--- src/rtl/maxpool_stream_if.sv ---
// maxpool_stream_if: control, sample and pooled-result signals of the max-pool stage.
// master drives frame start and samples; slave is the pooling engine.
interface maxpool_stream_if #(
  parameter int unsigned DATA_SIZE = 16,
  parameter int unsigned IN_W      = 8,
  parameter int unsigned IN_H      = 8,
  parameter int unsigned CHANNELS  = 16
);
  localparam int unsigned OROW_W = (IN_H / 2 > 1) ? $clog2(IN_H / 2) : 1;
  localparam int unsigned OCOL_W = (IN_W / 2 > 1) ? $clog2(IN_W / 2) : 1;
  localparam int unsigned CH_W   = (CHANNELS > 1) ? $clog2(CHANNELS) : 1;

  logic                        pool_en;
  logic                        in_valid;
  logic signed [DATA_SIZE-1:0] in_data;
  logic                        out_valid;
  logic signed [DATA_SIZE-1:0] out_data;
  logic [OROW_W-1:0]           out_row;
  logic [OCOL_W-1:0]           out_col;
  logic [CH_W-1:0]             out_ch;
  logic                        busy;
  logic                        pool_finish;

  modport master (
    output pool_en, in_valid, in_data,
    input  out_valid, out_data, out_row, out_col, out_ch, busy, pool_finish
  );

  modport slave (
    input  pool_en, in_valid, in_data,
    output out_valid, out_data, out_row, out_col, out_ch, busy, pool_finish
  );
endinterface

--- src/rtl/maxpool_stream.sv ---
// maxpool_stream: 2x2 stride-2 signed max pooling over a channel-major raster stream.
// Define MAXPOOL_RELU_EN to clamp negative input samples to zero before pooling.
module maxpool_stream #(
  parameter int unsigned DATA_SIZE = 16,
  parameter int unsigned IN_W      = 8,
  parameter int unsigned IN_H      = 8,
  parameter int unsigned CHANNELS  = 16
) (
  input logic             clk,
  input logic             rst,
  maxpool_stream_if.slave bus
);
  localparam int unsigned COL_CW   = $clog2(IN_W);
  localparam int unsigned ROW_CW   = $clog2(IN_H);
  localparam int unsigned CH_CW    = (CHANNELS > 1) ? $clog2(CHANNELS) : 1;
  localparam int unsigned OROW_W   = (IN_H / 2 > 1) ? $clog2(IN_H / 2) : 1;
  localparam int unsigned OCOL_W   = (IN_W / 2 > 1) ? $clog2(IN_W / 2) : 1;
  localparam int unsigned LB_DEPTH = IN_W / 2;

  typedef enum logic [0:0] {
    IDLE = 1'b0,
    RUN  = 1'b1
  } state_t;

  state_t state, state_nxt;

  logic [COL_CW-1:0] col;
  logic [ROW_CW-1:0] row;
  logic [CH_CW-1:0]  ch;

  logic accept_c, start_c, complete_c, last_c;
  logic col_last_c, row_last_c, ch_last_c;
  logic [OCOL_W-1:0] lb_idx_c;

  logic signed [DATA_SIZE-1:0] x_c, hold, pair_max_c, lb_rd_c, result_c;
  logic signed [DATA_SIZE-1:0] linebuf [LB_DEPTH];

  // Position decode for the sample on the bus this cycle
  always_comb begin
    accept_c   = (state == RUN) && bus.in_valid;
    start_c    = (state == IDLE) && bus.pool_en;
    col_last_c = (col == COL_CW'(IN_W - 1));
    row_last_c = (row == ROW_CW'(IN_H - 1));
    ch_last_c  = (ch == CH_CW'(CHANNELS - 1));
    complete_c = accept_c && col[0] && row[0];
    last_c     = accept_c && col_last_c && row_last_c && ch_last_c;
    lb_idx_c   = OCOL_W'(col >> 1);
  end

`ifdef MAXPOOL_RELU_EN
  assign x_c = bus.in_data[DATA_SIZE-1] ? '0 : bus.in_data;
`else
  assign x_c = bus.in_data;
`endif

  // Horizontal pair max, then vertical max against the stored even-row pair
  assign pair_max_c = (x_c > hold) ? x_c : hold;
  assign lb_rd_c    = linebuf[lb_idx_c];
  assign result_c   = (lb_rd_c > pair_max_c) ? lb_rd_c : pair_max_c;

  always_ff @(posedge clk) begin
    if (rst) begin
      state <= IDLE;
    end else begin
      state <= state_nxt;
    end
  end

  always_comb begin
    state_nxt = state;
    unique case (state)
      IDLE:    if (bus.pool_en) state_nxt = RUN;
      RUN:     if (last_c)      state_nxt = IDLE;
      default: state_nxt = IDLE;
    endcase
  end

  // Raster position counters: col -> row -> channel
  always_ff @(posedge clk) begin
    if (rst || start_c) begin
      col <= '0;
      row <= '0;
      ch  <= '0;
    end else if (accept_c) begin
      if (col_last_c) begin
        col <= '0;
        if (row_last_c) begin
          row <= '0;
          ch  <= ch_last_c ? '0 : ch + CH_CW'(1);
        end else begin
          row <= row + ROW_CW'(1);
        end
      end else begin
        col <= col + COL_CW'(1);
      end
    end
  end

  // Pooling storage is fully rewritten before use in every frame, so it carries no reset
  always_ff @(posedge clk) begin
    if (accept_c && !col[0]) begin
      hold <= x_c;
    end
    if (accept_c && col[0] && !row[0]) begin
      linebuf[lb_idx_c] <= pair_max_c;
    end
  end

  always_ff @(posedge clk) begin
    if (rst) begin
      bus.out_valid   <= 1'b0;
      bus.out_data    <= '0;
      bus.out_row     <= '0;
      bus.out_col     <= '0;
      bus.out_ch      <= '0;
      bus.busy        <= 1'b0;
      bus.pool_finish <= 1'b0;
    end else begin
      bus.out_valid   <= complete_c;
      bus.pool_finish <= last_c;
      bus.busy        <= (state_nxt == RUN);
      if (complete_c) begin
        bus.out_data <= result_c;
        bus.out_row  <= OROW_W'(row >> 1);
        bus.out_col  <= lb_idx_c;
        bus.out_ch   <= ch;
      end
    end
  end
endmodule

--- src/flat_wrapper.sv ---
// flat-port wrapper written by rule: the top's interface ports become plain ports
module maxpool_stream_flat 
#(
  parameter int unsigned DATA_SIZE = 16,
  parameter int unsigned IN_W      = 8,
  parameter int unsigned IN_H      = 8,
  parameter int unsigned CHANNELS  = 16
)
  (clk, rst, bus_pool_en, bus_in_valid, bus_in_data, bus_out_valid, bus_out_data, bus_out_row, bus_out_col, bus_out_ch, bus_busy, bus_pool_finish);
  maxpool_stream_if #(.DATA_SIZE(DATA_SIZE), .IN_W(IN_W), .IN_H(IN_H), .CHANNELS(CHANNELS)) bus_i ();
  input logic clk;
  input logic rst;
  input wire logic [$bits(bus_i.pool_en)-1:0] bus_pool_en;
  input wire logic [$bits(bus_i.in_valid)-1:0] bus_in_valid;
  input wire logic [$bits(bus_i.in_data)-1:0] bus_in_data;
  output wire logic [$bits(bus_i.out_valid)-1:0] bus_out_valid;
  output wire logic [$bits(bus_i.out_data)-1:0] bus_out_data;
  output wire logic [$bits(bus_i.out_row)-1:0] bus_out_row;
  output wire logic [$bits(bus_i.out_col)-1:0] bus_out_col;
  output wire logic [$bits(bus_i.out_ch)-1:0] bus_out_ch;
  output wire logic [$bits(bus_i.busy)-1:0] bus_busy;
  output wire logic [$bits(bus_i.pool_finish)-1:0] bus_pool_finish;
  assign bus_i.pool_en = bus_pool_en;
  assign bus_i.in_valid = bus_in_valid;
  assign bus_i.in_data = bus_in_data;
  assign bus_out_valid = bus_i.out_valid;
  assign bus_out_data = bus_i.out_data;
  assign bus_out_row = bus_i.out_row;
  assign bus_out_col = bus_i.out_col;
  assign bus_out_ch = bus_i.out_ch;
  assign bus_busy = bus_i.busy;
  assign bus_pool_finish = bus_i.pool_finish;
  maxpool_stream #(.DATA_SIZE(DATA_SIZE), .IN_W(IN_W), .IN_H(IN_H), .CHANNELS(CHANNELS)) u_core (.clk(clk), .rst(rst), .bus(bus_i));
endmodule
--- config.mk ---
export PLATFORM = ihp-sg13g2
export DESIGN_NAME = maxpool_stream_flat
export DESIGN_NICKNAME = d
export VERILOG_FILES = /design/src/rtl/maxpool_stream_if.sv /design/src/rtl/maxpool_stream.sv /design/src/flat_wrapper.sv
export SDC_FILE = /design/constraint.sdc
export NUM_CORES = 1
export LEC_CHECK = 0
export BUFFER_PORTS_ARGS = -buffer_cell sg13g2_buf_2
export CAP_MARGIN = 0
export CORE_UTILIZATION = 30
export CTS_BUF_LIST = sg13g2_buf_8
export CTS_CLUSTER_DIAMETER = 100
export DETAILED_ROUTE_END_ITERATION = 8
export GPL_ROUTABILITY_DRIVEN = 0
export GPL_TIMING_DRIVEN = 0
export PLACE_DENSITY_LB_ADDON = 0.3
export SYNTH_ARGS = -nofsm -noshare
export SYNTH_HDL_FRONTEND = slang
export SYNTH_SLANG_ARGS = --single-unit
--- constraint.sdc ---
create_clock -name clk -period 5.9 [get_ports clk]
set_input_delay 0.295 -clock clk [delete_from_list [all_inputs] [get_ports clk]]
set_output_delay 0.295 -clock clk [all_outputs]
set_load 0.02 [all_outputs]
==> results of run 1 <==
[synth_stat cells]
cell        n  area (um2)
dfrbpq_1  119        5830
nor2_1    116         842
a21oi_1    98         889
nand2_1    68         494
buf_1      48         348
o21ai_1    36         327
nand2b_1   30         272
xnor2_1    28         406
inv_1      26         142
nor4_2     23         501
mux4_1     16         610
nor4_1     16         174
a21oi_2    14         203
nand3_1    13         118
a221oi_1   12         174
mux2_1     12         218
buf_8      11         259
and2_1     10        90.7
buf_2      10        90.7
nor2b_1    10        90.7
nand4_1     9        98.0
nor3_1      9        81.6
a22oi_1     8        86.8
buf_4       7         102
a21o_1      6        76.2
or2_1       6        54.4
xor2_1      6        87.1
nand3b_1    5        63.5
and4_1      4        58.1
and3_1      3        38.1
or3_1       2        25.4
nor2_2      1        10.9
or4_1       1        14.5
tiehi       1        7.26
[worst max-delay path by stage]
stage	from	to	slack (ps)	cells after the start
2_1_floorplan	bus_in_data[8]	u_core.bus.out_data[0]$_SDFFE_PP0P_	3810	16
3_3_place_gp	bus_in_data[11]	u_core.bus.out_data[5]$_SDFFE_PP0P_	3410	14
3_5_place_dp	register	u_core.bus.out_data[8]$_SDFFE_PP0P_	2520	18
4_1_cts	register	u_core.bus.out_data[8]$_SDFFE_PP0P_	2480	18
5_1_grt	register	u_core.bus.out_data[1]$_SDFFE_PP0P_	2320	18
6_report	register	u_core.bus.out_data[8]$_SDFFE_PP0P_	2550	18
[layer usage]
metal	global-route usage [%]	part of all wire, %	vias up
Metal5	0	0.036	-
Metal4	0.320	4.4	4
Metal3	11.3	44	159
Metal2	17.4	51	2797
Metal1	-	-	3202
[cell type report]
class                           count  share of cell area (%)
Tie cell                          119                    5.55
Clock inverter                      9                   0.315
Sequential cell                   119                    37.5
Inverter                           26                   0.910
Buffer                             76                    5.15
Clock buffer                       49                    7.43
Timing Repair Buffer               75                    3.90
Multi-Input combinational cell    562                    39.3
[layout by cell type (no fill, tap or decap), types with 16 or more instances in the layout]
cell        n
nand2_1    68
nor4_1     16
nor4_2     23
o21ai_1    36
inv_1      35
nand2b_1   30
dfrbpq_1  119
tiehi     119
xnor2_1    28
mux4_1     16
buf_1      89
nor2_1    116
buf_2      44
buf_8      60
a21oi_1    98
[metrics by stage]
stage | power [mW] | cell area, um2
2_1_floorplan | 1.63 | 13700
3_3_place_gp | 1.78 | 14000
3_5_place_dp | 1.80 | 14300
4_1_cts | 2.71 | 15500
5_1_grt | 2.83 | 15500
6_report | 2.71 | 15500
[logic make-up after synthesis]
logic type,after synthesis,synth area share [%]
AOI/OAI and AO/OA,174,13.6
xor gates and xnor gates,34,3.83
buffers and inverters,102,7.31
DFF,119,45.3
muxes,28,6.42
other,1,0.0563
and+or+nand+nor,326,23.5
[worst register-to-register path, stage by stage, from the launching register on]
cell and delay [ps]:
dfrbpq_1 220, buf_8 110, buf_1 350, buf_8 190
buf_1 280, mux4_1 310, buf_2 140, and2_1 100
nand2_1 50, a221oi_1 50, nor4_1 250, a221oi_1 120
a221oi_1 140, o21ai_1 130, a21oi_2 200, buf_8 130
buf_1 220, nor4_2 80, nor4_2 140
[state kept, by name, indices dropped and copies added, names as in the netlist, named ones only]
name,count
u_core.linebuf,64
u_core.bus.out_col,2
u_core.bus.out_ch,4
u_core.col,3
u_core.bus.out_data,16
u_core.bus.out_row,2
u_core.row,3
u_core.bus.out_valid,1
u_core.bus.pool_finish,1
u_core.hold,16
u_core.bus.busy,1
u_core.ch,4
[report_power, final]
group | switching (mW) | internal (mW)
logic | 0.372 | 0.235
clock network | 0.298 | 0.611
registers | 0.0224 | 1.17
total | 0.692 | 2.02
==> impl_metrics.toml, run 1 <==
[worst_setup_path]
worstPathArrival_ps = 3520
cp_slowest_cell = "buf_1"
worstSetupPathType = "reg2reg"
cp.required_ps = 6070
path_cells = "buf_8 > buf_1 > buf_8 > buf_1 > mux4_1 > buf_2 > and2_1 > nand2_1 > a221oi_1 > nor4_1 > a221oi_1 > a221oi_1 > o21ai_1 > a21oi_2 > buf_8 > buf_1 > nor4_2 > nor4_2"
critPathMaxFanout = 8
crit_buf_inv = 7
ff2ff_path_depth = 18
crit_path_start_kind = "register"
r2r-end = "u_core.bus.out_data[8]$_SDFFE_PP0P_"
slowest_delay_ps = 350
rrSetupSlack_ps = 2550
end_kind = "register"
cp_top_family = "buffers and inverters"

[final_layout]
areaGrowthSynthToFinish_pct = 20.7
final_cell_count_no_fill = 1035
finalNetCount = 1048
final_layout_size_suffix_gt1_share_pct = 14.4
fillCellCount = 2687
multi_input_area_um2 = 6100
seqCellArea_um2 = 5830
antennaDiodeCount = 0
finalCoreUtilization_pct = 36.8

[clock_network]
ctsRootBufferMaster = "buf_8"
insertion_delay_ps = 310
cts_buffers = 49
postCtsHoldBufs = 0
cts_tree = "done"
cts_setup_buffers = 0
clk_pin_slew_ps = 30
h-tree-depth = 5
clk_path_buf_depth = 3
cts_resized = 0
clkSinkCount = 119

[detailed_routing]
ant_nets = 0
num_vias = 6162
metal4RoutedLength_um = 1370
drcViolationCount = 0
metal3RoutedLength_um = 13600
routed_wl_um = 30900
via_per_inst = 5.95
drt-metal2-wl_um = 15900
wl_per_cell_um = 29.8
drtIter0Drc = 399
dr.pass1.iters = 5

[sta]
rsz0062_at_grt = "false"
hold_violations = 0
worst_hold_slack_ps = 164
fin_skew_ps = 15.3
drv_fanout = 1
period_needed_ps = 3350
setup_tns_ps = 0
fin_ws_ps = 2550
max_freq_mhz = 298
drv_slew = 0
setup_violations = 0
slew_headroom_pct = 80.7
tightest_slew_ps = 484
period_share_pct = 56.9

[floorplanning]
core-area_um2 = 42200
die_area_um2 = 58700
ios = 47
fp.dieW_um = 242
initial_core_util_pct = 30.5
row_count = 54
tap_cells = 0
die_h_um = 242

[placement]
place_hpwl_um = 23900
portBuffers = 34
dp_cells = 977
place_worst_setup_slack_ps = 2520

[outcome]
status = "finished with violations"
failed_checks = "fanout limit"

[synth]
seq_area_frac_synth_pct = 45.3
syn_area_um2 = 12900
yosys_warnings = 1
synth_cells = 784
ys_seq_elements = 119
synth_cell_type_count = 34
synth_area_per_cell_um2 = 16.4

[run]
maxCapViolations = 0

[min_path]
worstHoldStart = "bus_in_data[10]"
hold_depth = 3
hold_path.class = "in2reg"
min_to = "u_core.hold[10]$_DFFE_PP_"

[global_route]
grt_pass1_vias = 6404
grt_max_degree = 17
grt.total_usage_pct = 7.11
grt-ovfl-total = 0
grt_pass1_wl_um = 46500
antenna_found_initial = 0

[power]
power_density_nw_per_um2 = 174
ir_worst_vdd_v = 0.00315
p_leak_nw = 1750
No activity file was read; power rests on OpenSTA's default activity.
==> run 2, diff against run 1 <==
==> constraint.sdc (replaced) <==
create_clock -name clk -period 3.33 [get_ports clk]
set_input_delay 0.1665 -clock clk [delete_from_list [all_inputs] [get_ports clk]]
set_output_delay 0.1665 -clock clk [all_outputs]
set_load 0.02 [all_outputs]
==> run 2 against run 1 <==
Net effect: the run still ends with fanout limit unresolved; sequential share of layout area barely moved; global-route usage is essentially flat; critical path depth stayed put; utilization hardly changed; non-clock buffer count up 1; clock-buffer cell count did not move; total power grew 77%; via count fell by 0.15%; first-iteration DRC count decreased by 1.5%; clock power increased by 77%; largest cell class unchanged.
==> impl_metrics.toml, run 2 (synthesis gave the netlist of run 1 again) <==
[clock_network]
cts_tree = "done"
clkSinkCount = 119
cts_buffers = 49
ctsRootBufferMaster = "buf_8"
clk_path_buf_depth = 3
clk_pin_slew_ps = 30
h-tree-depth = 5
insertion_delay_ps = 310
postCtsHoldBufs = 0

[placement]
dp_cells = 977
place_area_um2 = 14300
place_hpwl_um = 23900
portBuffers = 34

[final_layout]
final_cell_count_no_fill = 1036
areaGrowthSynthToFinish_pct = 20.8
largest-register = "u_core.linebuf"
final_cell_area_um2 = 15600
final_layout_size_suffix_gt1_share_pct = 14.9
top_regs = "u_core.linebuf x64, u_core.bus.out_data x16, u_core.hold x16"
finalNetCount = 1049
fillCellCount = 2691
multi_input_area_um2 = 6100
seqCellArea_um2 = 5830
finalCoreUtilization_pct = 36.9
antennaDiodeCount = 0
largest_reg_flops = 64
final_cell_mix = "dfrbpq_1 (119), tiehi (119), nor2_1 (116), a21oi_1 (98), buf_1 (85)"

[power]
p_clk_share_pct = 33.5
power_density_nw_per_um2 = 308
combPwrFrac_pct = 22.4
switching_share_pct = 25.5
total_power_mw = 4.80
p_seq_share_pct = 44.0
p_int_mw = 3.58
p_leak_nw = 1750
ir_worst_vdd_v = 0.00561
p_switching_mw = 1.22

[floorplanning]
die_h_um = 242
row_count = 54
core-area_um2 = 42200
initial_core_util_pct = 30.5
tap_cells = 0
die_area_um2 = 58700
fp.dieW_um = 242
ios = 47

[detailed_routing]
drcViolationCount = 0
num_vias = 6153
drtIter0Drc = 393
via_per_inst = 5.94
dr.pass1.iters = 4
routed_wl_um = 30800
ant_nets = 0
wl_per_cell_um = 29.8

[sta]
max_freq_mhz = 326
period_share_pct = 92.0
slew_headroom_pct = 79.4
period_needed_ps = 3060
fin_skew_ps = 14.1
setup_violations = 0
drv_fanout = 1
tightest_slew_ps = 517
rsz0062_at_grt = "false"
worst_hold_slack_ps = 39.0
hold_violations = 0
drv_slew = 0

[worst_setup_path]
rrSetupSlack_ps = 270
crit_path_end = "u_core.bus.out_data[8]$_SDFFE_PP0P_"
worstPathArrival_ps = 3230
crit_path_start_kind = "register"
r2r-end = "u_core.bus.out_data[8]$_SDFFE_PP0P_"
ff2ff_path_depth = 18
critPathMaxFanout = 8
cp.required_ps = 3490
worstSetupPathType = "reg2reg"
end_kind = "register"

[global_route]
grt_pass1_vias = 6410
grt-ovfl-total = 0
grt_max_degree = 17
grt.total_usage_pct = 7.11
antenna_found_initial = 0
grt_pass1_wl_um = 46500

[run]
maxCapViolations = 0

[outcome]
status = "finished with violations"
failed_checks = "fanout limit"

[min_path]
hold_path.class = "in2reg"
hold_depth = 3
[run 2: cell types whose count changed in the layout (fill, tap and decap cells not counted)]
| cell | previous run | this run |
|---|---|---|
| buf_1 | 89 | 85 |
| buf_2 | 44 | 49 |
[run 2: power by group through the flow]
stage               sequential (mW)  combinational, mW  clock (mW)
finish                         2.11               1.08        1.61
global route                   2.12               1.18        1.71
CTS                            2.11               1.07        1.62
detailed placement             2.13               1.06           0
global placement               2.13               1.03           0
floorplan                      2.12              0.777           0
[run 2: area by class of cell]
cell class              instances  area share, %
plain buffers                  76           5.14
clock buffers                  49           7.43
clock inverters                 9          0.315
inverters                      26          0.909
multi-input cells             562           39.2
flip-flops and latches        119           37.5
tie cells                     119           5.55
repair buffers                 76           4.00
[run 2: worst min path at each step]
stage | startpoint | end | slack [ps]
after global placement | u_core.linebuf[3][15]$_DFFE_PP_ | u_core.linebuf[3][15]$_DFFE_PP_ | 280
final | bus_in_data[10] | u_core.hold[10]$_DFFE_PP_ | 40
after detailed placement | u_core.ch[0]$_SDFFE_PP0P_ | u_core.bus.out_ch[0]$_SDFFE_PP0P_ | 290
after floorplan | bus_in_data[0] | u_core.hold[0]$_DFFE_PP_ | 260
after global routing | rst | u_core.bus.out_data[7]$_SDFFE_PP0P_ | 40
after CTS | bus_in_data[10] | u_core.hold[10]$_DFFE_PP_ | 20
[run 2: what timing repair did]
action	CTS	global route
setup endpoints to repair	8	8
gates resized for setup	2	2
setup buffers	0	1
pin swaps	0	1
[run 2: critical path, cell delays in order, from the launching register on]
cell and delay [ps]:
dfrbpq_1 220, buf_8 110, buf_2 220, buf_8 150, buf_2 180, mux4_1 270
buf_2 130, and2_1 100, nand2_1 50, a221oi_1 50, nor4_1 270, a221oi_1 130
a221oi_1 140, o21ai_1 130, a21oi_2 200, buf_8 130, buf_1 220, nor4_2 80
nor4_2 140
[run 2: per-stage QoR]
step / worst slack, ps / TNS (ps)
floorplan: 1330 / 0
global route: 90.4 / 0
finish: 267 / 0
CTS: 95.4 / 0
global placement: 892 / 0
detailed placement: -48.0 / -186
[run 2: per-layer routing]
metal	global-route usage, %	vias up	wire [um]	part of all wire (%)
Metal2	17.5	2794	16000	52
Metal5	0	-	27	0.088
Metal1	-	3202	-	-
Metal3	11.3	153	13600	44
Metal4	0.298	4	1270	4.1
